### config.mk
export PLATFORM = ihp-sg13g2
export DESIGN_NAME = kmeans_k2n2_data_loader
export DESIGN_NICKNAME = d
export VERILOG_FILES = /design/src/rtl/kmeans_k2n2_data_loader.sv
export SDC_FILE = /design/constraint.sdc
export NUM_CORES = 1
export LEC_CHECK = 0
export BUFFER_PORTS_ARGS = -buffer_cell sg13g2_buf_1
export CAP_MARGIN = 20
export CORE_MARGIN = 22
export CORE_UTILIZATION = 25
export DETAILED_ROUTE_END_ITERATION = 8
export PLACE_DENSITY = 0.55
export RECOVER_POWER = 100
export SYNTH_ARGS = -nofsm -noshare
export SYNTH_HDL_FRONTEND = slang
export SYNTH_SLANG_ARGS = --single-unit
### constraint.sdc
create_clock -name clk -period 2.6 [get_ports clk]
set_input_delay 0.13 -clock clk [delete_from_list [all_inputs] [get_ports clk]]
set_output_delay 0.13 -clock clk [all_outputs]
set_load 0.03 [all_outputs]
### src/rtl/kmeans_k2n2_data_loader.sv
// rtl/kmeans_k2n2_data_loader.sv - loads (d0,d1) points into the k-means point memories, then launches the core
// Optional running checksum of loaded coordinates: define KMEANS_LOADER_CHECKSUM_EN.
module kmeans_k2n2_data_loader #(
  parameter int data_width               = 8,
  parameter int input_data_qty_bit_width = 8,
  parameter int input_data_qty           = 256
) (
  input  logic                                clk,
  input  logic                                rst,
  input  logic                                load_req,
  input  logic                                in_valid,
  output logic                                in_ready,
  input  logic [data_width-1:0]               in_d0,
  input  logic [data_width-1:0]               in_d1,
  output logic                                mem_wr_en,
  output logic [input_data_qty_bit_width-1:0] mem_wr_addr,
  output logic [data_width-1:0]               mem_wr_d0,
  output logic [data_width-1:0]               mem_wr_d1,
  output logic                                start,
  input  logic                                run_done,
  output logic                                busy
`ifdef KMEANS_LOADER_CHECKSUM_EN
  ,
  output logic [15:0]                         checksum
`endif
);

  typedef enum logic [1:0] {
    IDLE     = 2'd0,
    LOAD     = 2'd1,
    START    = 2'd2,
    WAIT_RUN = 2'd3
  } state_t;

  // Terminal index is compared directly so a full 2^width load never wraps the counter.
  localparam logic [input_data_qty_bit_width-1:0] LAST_IDX =
    input_data_qty_bit_width'(input_data_qty - 1);

  state_t                              r_state;
  state_t                              w_state_next;
  logic [input_data_qty_bit_width-1:0] r_cnt;
  logic                                r_wr_en;
  logic [input_data_qty_bit_width-1:0] r_wr_addr;
  logic [data_width-1:0]               r_wr_d0;
  logic [data_width-1:0]               r_wr_d1;
  logic                                w_xfer;
  logic                                w_last;

  assign w_xfer = (r_state == LOAD) && in_valid;
  assign w_last = (r_cnt == LAST_IDX);

  always_comb begin
    w_state_next = r_state;
    case (r_state)
      IDLE:     if (load_req) w_state_next = LOAD;
      LOAD:     if (w_xfer && w_last) w_state_next = START;
      START:    w_state_next = WAIT_RUN;
      WAIT_RUN: if (run_done) w_state_next = IDLE;
      default:  w_state_next = IDLE;
    endcase
  end

  always_ff @(posedge clk or negedge rst) begin
    if (!rst) begin
      r_state <= IDLE;
      r_cnt   <= '0;
    end else begin
      r_state <= w_state_next;
      if ((r_state == IDLE) && load_req) begin
        r_cnt <= '0;
      end else if (w_xfer && !w_last) begin
        r_cnt <= r_cnt + 1'b1;
      end
    end
  end

  // Write port is registered: the final write lands in the START cycle.
  always_ff @(posedge clk or negedge rst) begin
    if (!rst) begin
      r_wr_en   <= 1'b0;
      r_wr_addr <= '0;
      r_wr_d0   <= '0;
      r_wr_d1   <= '0;
    end else begin
      r_wr_en <= w_xfer;
      if (w_xfer) begin
        r_wr_addr <= r_cnt;
        r_wr_d0   <= in_d0;
        r_wr_d1   <= in_d1;
      end
    end
  end

`ifdef KMEANS_LOADER_CHECKSUM_EN
  logic [15:0] r_checksum;

  always_ff @(posedge clk or negedge rst) begin
    if (!rst) begin
      r_checksum <= '0;
    end else if ((r_state == IDLE) && load_req) begin
      r_checksum <= '0;
    end else if (w_xfer) begin
      r_checksum <= r_checksum + 16'(in_d0) + 16'(in_d1);
    end
  end

  assign checksum = r_checksum;
`endif

  assign in_ready    = (r_state == LOAD);
  assign busy        = (r_state != IDLE);
  assign start       = (r_state == START);
  assign mem_wr_en   = r_wr_en;
  assign mem_wr_addr = r_wr_addr;
  assign mem_wr_d0   = r_wr_d0;
  assign mem_wr_d1   = r_wr_d1;

endmodule
==> flow_metrics.py, run 1 <==
metrics = {
    "outcome": {
        "status": "completed",
    },
    "run": {
        "drv_cap": 0,
    },
    "synthesis": {
        "ys_ff_latch": 35,
        "synth_area_mm2": 0.00266,
        "synth_cells": 117,
        "avgSynthCellArea_um2": 22.7,
        "synth.top_cell.area_share_pct": 64.5,
        "yosysWarnings": 1,
        "synth_cell_types": 24,
        "synth_area_leaders": "dfrbpq_1 (65%), mux2_1 (14%), a221oi_1 (2.7%)",
        "ys_seq_area_share_pct": 64.5,
        "syn_nets": 138,
        "yosysTopAreaCell": "dfrbpq_1",
    },
    "timing": {
        "fin_crit_sh_pct": 49.0,
        "min_period_ns": 1.27,
        "max_freq_mhz": 785,
        "tightest_slew_ns": 0.337,
        "fin_setup_tns_ns": 0,
        "drv_slew": 0,
        "fanout_violations": 0,
        "slew_headroom_pct": 86.6,
        "hold_violations": 0,
        "fin_skew_ns": 0.00866,
        "hold_slack_ns": 0.0905,
        "setup_viol": 0,
        "rsz0062_at_grt": "no",
    },
    "layout": {
        "nNetsFinal": 201,
        "drive_gt1_share_pct": 6.01,
        "layout_commonest_cell": "buf_1",
        "most-common-layout-cells": "buf_1 (56), dfrbpq_1 (35), mux2_1 (20)",
        "areaGrowthSynthToFinish_pct": 19.0,
        "num_antenna_cells": 0,
    },
    "setup_path": {
        "worstPathMaxFanout": 8,
        "slowest_stage": "nor3_1",
        "crit_type": "reg -> reg",
        "required_ns": 2.69,
        "path_cells": "nand3b_1 > nor3_1 > nor2b_1 > a221oi_1",
        "crit_arrival_ns": 1.36,
        "crit_path_start_kind": "flop",
        "crit_path_end_kind": "flop",
        "critPathMaxStageDelay_ns": 0.36,
    },
    "worst_hold_path": {
        "hp-class": "in -> reg",
    },
    "clocking": {
        "holdBufCountCts": 0,
        "cts_setup_buffers": 0,
        "cts_root_buf": "buf_4",
        "tritoncts": "done",
        "cts_max_level": 3,
        "cts_resized": 0,
        "clk_latency_ns": 0.23,
        "cts_sinks": 35,
        "clk_path_buf_depth": 2,
        "cts_inserted_buffers": 9,
        "clkTransAtPathRegs_ns": 0.04,
    },
    "floorplan": {
        "tapCellCount": 0,
        "core_area_mm2": 0.0105,
        "die_w_um": 147,
        "initial_utilization_pct": 25.4,
        "die_h_um": 147,
        "rows": 27,
        "dieArea_mm2": 0.0216,
        "pin_count": 49,
    },
    "route": {
        "vias": 1026,
        "drc": 0,
        "final_antenna_net_count": 0,
        "avgRoutedWirePerCell_um": 29.0,
        "routed_wl_um": 5310,
        "viasPerCell": 5.61,
        "dr.pass1.iters": 3,
        "drt-initial-drc-count": 26,
    },
    "grt": {
        "antenna_found_initial": 0,
        "track_usage_pct": 3.64,
        "grt_pass1_vias": 1168,
        "grt_overflow_total": 0,
        "grt_max_degree": 9,
        "grt_first_pass_wirelength_um": 8080,
    },
    "placement": {
        "finalWeightedCongestion": 0.540,
        "dpl.hpwl_um": 4040,
        "port_buffers": 48,
    },
    "power": {
        "p_per_area_mw_per_mm2": 451,
        "vdd_drop_max_uv": 2090,
        "total_leakage_power_nw": 467,
    },
}
[flip-flops by register name, summed over array words and instances, names as in the netlist]
| signal | cells |
|---|---|
| mem_wr_addr | 8 |
| mem_wr_d1 | 8 |
| mem_wr_en | 1 |
| r_cnt | 8 |
| mem_wr_d0 | 8 |
| r_state | 2 |
[report_power, final]
part,total [mW],internal (mW),switching (mW)
logic,0.245,0.0935,0.151
clock network,0.267,0.132,0.134
registers,0.916,0.870,0.0455
[kinds of logic (layout without fill, tap and decap cells)]
family          after synthesis  after routing  synth area share, %
flops                        35             35                 64.5
simple gates                 32             32                 10.9
mux                          21             21                 14.4
compound gates               16             16                 6.55
buf+inv                      13             79                 3.62
[per-stage QoR]
| step | power [mW] | util [%] | setup WS [ns] | cell area (um^2) | instances |
|---|---|---|---|---|---|
| 2_1_floorplan | 1.09 | - | 1.64 | 2660 | 117 |
| 3_3_place_gp | 1.18 | 28.8 | 1.40 | 3020 | 169 |
| 3_5_place_dp | 1.18 | 28.8 | 1.34 | 3020 | 169 |
| 4_1_cts | 1.45 | 30.3 | 1.33 | 3180 | 183 |
| 5_1_grt | 1.50 | 30.2 | 1.24 | 3160 | 183 |
| 6_report | 1.43 | 30.2 | 1.33 | 3160 | 183 |
[layer usage]
layer   routed length [um]  vias up  GRT usage, %
Metal1                   -      569             -
Metal2                2850      457          8.75
Metal3                2460        0          6.09
Metal4                   0        0             0
Metal5                   0        -             0
[synth_stat cells, drive strengths merged]
cell,instances
nand2b,2
inv,9
nor2b,4
nand3,1
nor3,2
a22oi,1
or2,2
dfrbpq,35
and2,3
buf,4
a221oi,5
and4,1
nand4,2
nand2,6
o21ai,6
mux2,21
nand3b,1
a21oi,4
nor2,8
[area by class of cell]
type,count,area (um^2)
repair buffers,56,406
inverters,9,49.0
multi-input cells,69,836
clock inverters,5,27.2
clock buffers,9,131
fillers,700,7320
flip-flops and latches,35,1710
[worst max-delay path: cells and delay by family, from the launching register on]
kind	cells	cell delay [ns]
AND/OR/NAND/NOR	3	0.83
flip-flops	1	0.23
AO/OA/AOI/OAI	1	0.08
[worst paths after layout]
path,startpoint,to,cells past startpoint,slack (ns)
setup / recovery,r_state[1],r_cnt[5],4,1.33
hold / removal,in_d1[3],mem_wr_d1[3],2,0.09
setup reg to reg,r_state[1],r_cnt[5],4,1.33
hold reg to reg,mem_wr_addr[4],mem_wr_addr[4],2,0.29
max in group asynchronous,rst,mem_wr_d1[2],3,1.84
min in group asynchronous,rst,r_state[0],1,0.22
Note: power is estimated with default switching activity, not from simulation.
==> run 2: changes to the inputs <==
PLACE_DENSITY = 0.56   (was 0.55)
clock period = 1.1 ns   (was 2.6 ns; I/O delays follow)
==> run 2 against run 1 <==
Compared with the run above:
- worst hold slack got worse by 0.074 ns
- clock power increased by 140%
- final cell count increased by 8.7%
- global-route usage decreased by 0.061 points
- highest routed layer is now Metal4
- utilization increased by 1.9 points
- final area increased by 6.3%
- critical path depth increased by 1
- power increased by 140%
- critical path type unchanged
- clock-buffer cell count unchanged
- clock skew decreased by 0.0036 ns
- fmax increased by 22%
- largest power group unchanged
==> flow_metrics.py, run 2 (same netlist as run 1, synthesis figures left out) <==
metrics = {
    "route": {
        "highest_layer": "Metal4",
        "dr.pass1.iters": 4,
        "drt-initial-drc-count": 27,
        "avgRoutedWirePerCell_um": 27.8,
        "vias": 1095,
        "final_antenna_net_count": 0,
        "drc": 0,
        "routed_wl_um": 5540,
        "viasPerCell": 5.50,
        "wl_metal2_um": 3030,
        "dr_wl_metal4_um": 15,
        "metal3_length_um": 2500,
    },
    "power": {
        "intPower_mw": 2.62,
        "power_mw": 3.41,
        "p_seq_share_pct": 63.2,
        "total_leakage_power_nw": 458,
        "p_per_area_mw_per_mm2": 1010,
        "power_switching_uw": 793,
        "p_sw_share_pct": 23.3,
        "p_comb_share_pct": 18.2,
        "vdd_drop_max_uv": 7810,
        "power_frac_clock_pct": 18.6,
    },
    "run": {
        "drv_cap": 0,
    },
    "floorplan": {
        "core_area_mm2": 0.0105,
        "dieArea_mm2": 0.0216,
        "initial_utilization_pct": 25.4,
        "die_h_um": 147,
        "tapCellCount": 0,
        "pin_count": 49,
        "rows": 27,
        "die_w_um": 147,
    },
    "clocking": {
        "clkTransAtPathRegs_ns": 0.04,
        "tritoncts": "done",
        "cts_sinks": 35,
        "clk_path_buf_depth": 2,
        "cts_inserted_buffers": 9,
        "clk_latency_ns": 0.23,
        "cts_root_buf": "buf_4",
        "cts_max_level": 3,
    },
    "timing": {
        "hold_slack_ns": 0.0164,
        "hold_violations": 0,
        "drv_slew": 0,
        "setup_viol": 0,
        "fin_crit_sh_pct": 94.7,
        "fin_setup_tns_ns": 0,
        "slew_headroom_pct": 91.4,
        "fin_skew_ns": 0.00507,
        "min_period_ns": 1.04,
        "max_freq_mhz": 960,
        "tightest_slew_ns": 0.215,
        "fanout_violations": 0,
    },
    "setup_path": {
        "cpLargestDelayFamily": "simple AND/OR/NAND/NOR gates",
        "crit_path_start_kind": "flop",
        "worst-path-buf-inv": 1,
        "required_ns": 1.21,
        "rrSetupSlack_ns": 0.06,
        "crit_cells": 5,
        "rr_worst_depth": 5,
        "path_cells": "nand3b_1 > buf_1 > or2_1 > nor2b_1 > mux2_1",
        "crit_path_end_kind": "flop",
        "r2r_start": "r_state[0]",
        "worstPathMaxFanout": 6,
        "cp-endpoint": "r_cnt[1]",
        "crit_path_start": "r_state[0]",
        "crit_type": "reg -> reg",
        "timing.rr.end": "r_cnt[1]",
        "crit_arrival_ns": 1.15,
        "critPathMaxStageDelay_ns": 0.24,
        "slowest_stage": "dfrbpq_1",
    },
    "layout": {
        "regArea_mm2": 0.00171,
        "design_area_mm2": 0.00336,
        "num_antenna_cells": 0,
        "drive_gt1_share_pct": 8.54,
        "fillers": 704,
        "most-common-layout-cells": "buf_1 (62), dfrbpq_1 (35), mux2_1 (20)",
        "multiInputGateArea_um2": 851,
        "nNetsFinal": 217,
        "areaGrowthSynthToFinish_pct": 26.6,
        "final_cells": 199,
        "layout_commonest_cell": "buf_1",
    },
    "placement": {
        "port_buffers": 48,
        "dpl.cell_count": 174,
        "dpl.hpwl_um": 4210,
        "finalWeightedCongestion": 0.536,
        "placed_area_mm2": 0.00308,
    },
    "grt": {
        "grt_overflow_total": 0,
        "track_usage_pct": 3.58,
        "grt_pass1_vias": 1179,
        "antenna_found_initial": 0,
        "grt_first_pass_wirelength_um": 8110,
        "grt_max_degree": 9,
    },
    "worst_hold_path": {
        "hp-class": "in -> reg",
        "hold-path-cell-count": 2,
    },
    "outcome": {
        "status": "completed",
    },
}
run 2: changes by cell type in the layout (fill, tap and decap cells not counted):
cell and change:
nor2b_1 -1, buf_2 +3, nor2b_2 +1, nor3_1 -1
nor2_2 +1, nor2_1 -1, dlygate4sd3_1 +7, nor3_2 +1
buf_1 +6
run 2: how the worst min path moves through the flow:
stage	start	end
CTS	in_d0[3]	mem_wr_d0[3]
floorplan	load_req	r_cnt[2]
finish	in_d1[6]	mem_wr_d1[6]
global placement	in_d1[2]	mem_wr_d1[2]
global route	in_d1[7]	mem_wr_d1[7]
detailed placement	in_d0[3]	mem_wr_d0[3]
run 2: cell type report:
type                            instances  share of cell area, %
Sequential cell                        35                   51.0
Multi-Input combinational cell         69                   25.3
Inverter                                9                   1.46
Timing Repair Buffer                   72                   17.6
Clock inverter                          5                  0.809
Clock buffer                            9                   3.88
run 2: power by group through the flow:
stage               Combinational (mW)  Sequential, mW  Clock [mW]
global route                     0.674            2.18       0.710
detailed placement               0.615            2.18           0
CTS                              0.623            2.16       0.661
floorplan                        0.242            2.33           0
global placement                 0.618            2.17           0
finish                           0.619            2.16       0.635
run 2: what timing repair did:
action / in CTS / in global routing
gates resized for setup: 0 / 4
hold endpoints to repair: 2 / 5
hold buffers: 2 / 5
setup buffers: 0 / 4
endpoints found under the setup margin: 0 / 10
run 2: per-stage QoR:
stage	worst slack (ns)	util, %
2_1_floorplan	0.138	-
3_3_place_gp	0.0883	29.4
3_5_place_dp	0.0534	29.4
4_1_cts	0.00542	31.2
5_1_grt	-0.00234	32.1
6_report	0.0585	32.1
run 2: worst register-to-register path, stage delays in order (launching register included):
cell and delay (ns):
dfrbpq_1 0.24, nand3b_1 0.18, buf_1 0.11, or2_1 0.12
nor2b_1 0.10, mux2_1 0.18
run 2: metal layers:
layer | vias to the layer above | GRT usage, %
Metal5 | - | 0
Metal4 | 0 | 0
Metal3 | 2 | 5.85
Metal2 | 497 | 8.79
Metal1 | 596 | -
==> run 3: changes to the inputs <==
RECOVER_POWER = not set   (was 100)
==> run 3 against run 2 <==
Compared with the run above:
- clock power hardly changed
- clock skew hardly changed
- largest cell class unchanged
- combinational power is 0.8% higher
- critical path depth stayed put
- global-route usage stayed put
- sequential share of layout area is 0.38 points lower
- via count stayed put
- sequential cell count stayed put
- critical path type unchanged
- utilization is 0.24 points higher
- largest power group unchanged
- clock-buffer cell count stayed put
- final area is 0.76% higher
==> flow_metrics.py, run 3 (same netlist as run 1, synthesis figures left out) <==
metrics = {
    "clocking": {
        "clkTransAtPathRegs_ns": 0.04,
        "tritoncts": "done",
        "cts_max_level": 3,
        "cts_inserted_buffers": 9,
        "clk_latency_ns": 0.23,
        "cts_root_buf": "buf_4",
        "clk_path_buf_depth": 2,
        "cts_sinks": 35,
    },
    "grt": {
        "grt_overflow_total": 0,
        "grtUsagemetal2_pct": 8.79,
        "antenna_found_initial": 0,
        "grt_pass1_vias": 1179,
        "grt_first_pass_wirelength_um": 8110,
        "track_usage_pct": 3.58,
        "grt_use_metal3_pct": 5.85,
        "use_metal4_pct": 0,
        "grt_max_degree": 9,
        "gr-max-usage-layer": "Metal2",
    },
    "timing": {
        "max_freq_mhz": 960,
        "slew_headroom_pct": 91.2,
        "fin_setup_tns_ns": 0,
        "tightest_slew_ns": 0.221,
        "hold_slack_ns": 0.0163,
        "fanout_violations": 0,
        "hold_violations": 0,
        "fin_skew_ns": 0.00543,
        "drv_slew": 0,
        "fin_crit_sh_pct": 94.7,
        "fin_ws_ns": 0.0580,
        "setup_viol": 0,
        "min_period_ns": 1.04,
    },
    "setup_path": {
        "crit_type": "reg -> reg",
        "required_ns": 1.21,
        "rrSetupSlack_ns": 0.06,
        "crit_arrival_ns": 1.16,
        "crit_path_end_kind": "flop",
        "crit_path_start_kind": "flop",
        "rr_worst_depth": 5,
        "worstPathMaxFanout": 6,
    },
    "layout": {
        "most-common-layout-cells": "buf_1 (59), dfrbpq_1 (35), mux2_1 (20)",
        "final_cells": 199,
        "areaGrowthSynthToFinish_pct": 27.5,
        "nNetsFinal": 217,
        "layout_commonest_cell": "buf_1",
        "num_antenna_cells": 0,
        "fin_util_pct": 32.3,
        "design_area_mm2": 0.00339,
        "drive_gt1_share_pct": 10.1,
    },
    "floorplan": {
        "dieArea_mm2": 0.0216,
        "die_w_um": 147,
        "tapCellCount": 0,
        "pin_count": 49,
        "rows": 27,
        "initial_utilization_pct": 25.4,
        "die_h_um": 147,
        "core_area_mm2": 0.0105,
    },
    "placement": {
        "dpl.hpwl_um": 4210,
        "placed_area_mm2": 0.00308,
        "finalWeightedCongestion": 0.536,
        "dp_slack_ns": 0.0534,
        "dpl.cell_count": 174,
        "port_buffers": 48,
    },
    "run": {
        "drv_cap": 0,
    },
    "power": {
        "p_sw_share_pct": 23.3,
        "intPower_mw": 2.62,
        "p_comb_share_pct": 18.3,
        "power_switching_uw": 795,
        "p_seq_share_pct": 63.1,
        "total_leakage_power_nw": 457,
        "power_mw": 3.42,
        "p_per_area_mw_per_mm2": 1010,
        "power_frac_clock_pct": 18.6,
        "vdd_drop_max_uv": 7810,
    },
    "worst_hold_path": {
        "hold-path-cell-count": 2,
        "hp-class": "in -> reg",
    },
    "outcome": {
        "status": "completed",
    },
    "route": {
        "viasPerCell": 5.50,
        "drt-initial-drc-count": 25,
        "avgRoutedWirePerCell_um": 27.8,
        "dr.pass1.iters": 4,
        "vias": 1095,
        "drc": 0,
        "routed_wl_um": 5540,
        "final_antenna_net_count": 0,
    },
}
-- run 3: power groups by stage --
stage               registers, mW  logic (mW)  clock network [mW]
floorplan                    2.33       0.242                   0
finish                       2.16       0.624               0.636
detailed placement           2.18       0.615                   0
global placement             2.17       0.618                   0
CTS                          2.16       0.623               0.661
global route                 2.18       0.679               0.710
-- run 3: layout make-up --
type,count,area (um^2)
timing repair buffer,72,617
multi-input combinational,69,851
clock buffer,9,131
sequential,35,1710
inverter,9,49.0
clock inverter,5,27.2
fill,702,7090
-- run 3: what timing repair did --
action / CTS / global route
setup buffers: 0 / 4
hold buffers: 2 / 5
endpoints found under the hold margin: 2 / 5
setup endpoints to repair: 0 / 10
gates resized for setup: 0 / 4
-- run 3: worst paths after layout --
kind	start	to
worst max-delay path	r_state[0]	r_cnt[1]
worst min-delay path	in_d1[6]	mem_wr_d1[6]
worst max register to register	r_state[0]	r_cnt[1]
worst min register to register	mem_wr_addr[4]	mem_wr_addr[4]
max in group asynchronous	rst	mem_wr_d0[3]
min in group asynchronous	rst	r_cnt[7]
-- run 3: critical path: stages (launching register included) --
cell and delay (ns):
dfrbpq_1 0.24, nand3b_1 0.18, buf_1 0.11, or2_1 0.12
nor2b_1 0.10, mux2_1 0.18
-- run 3: routing by layer --
layer   routed length, um  vias to the layer above
Metal4                 16                        0
Metal5                  0                        -
Metal2               3020                      495
Metal1                  -                      596
Metal3               2500                        4
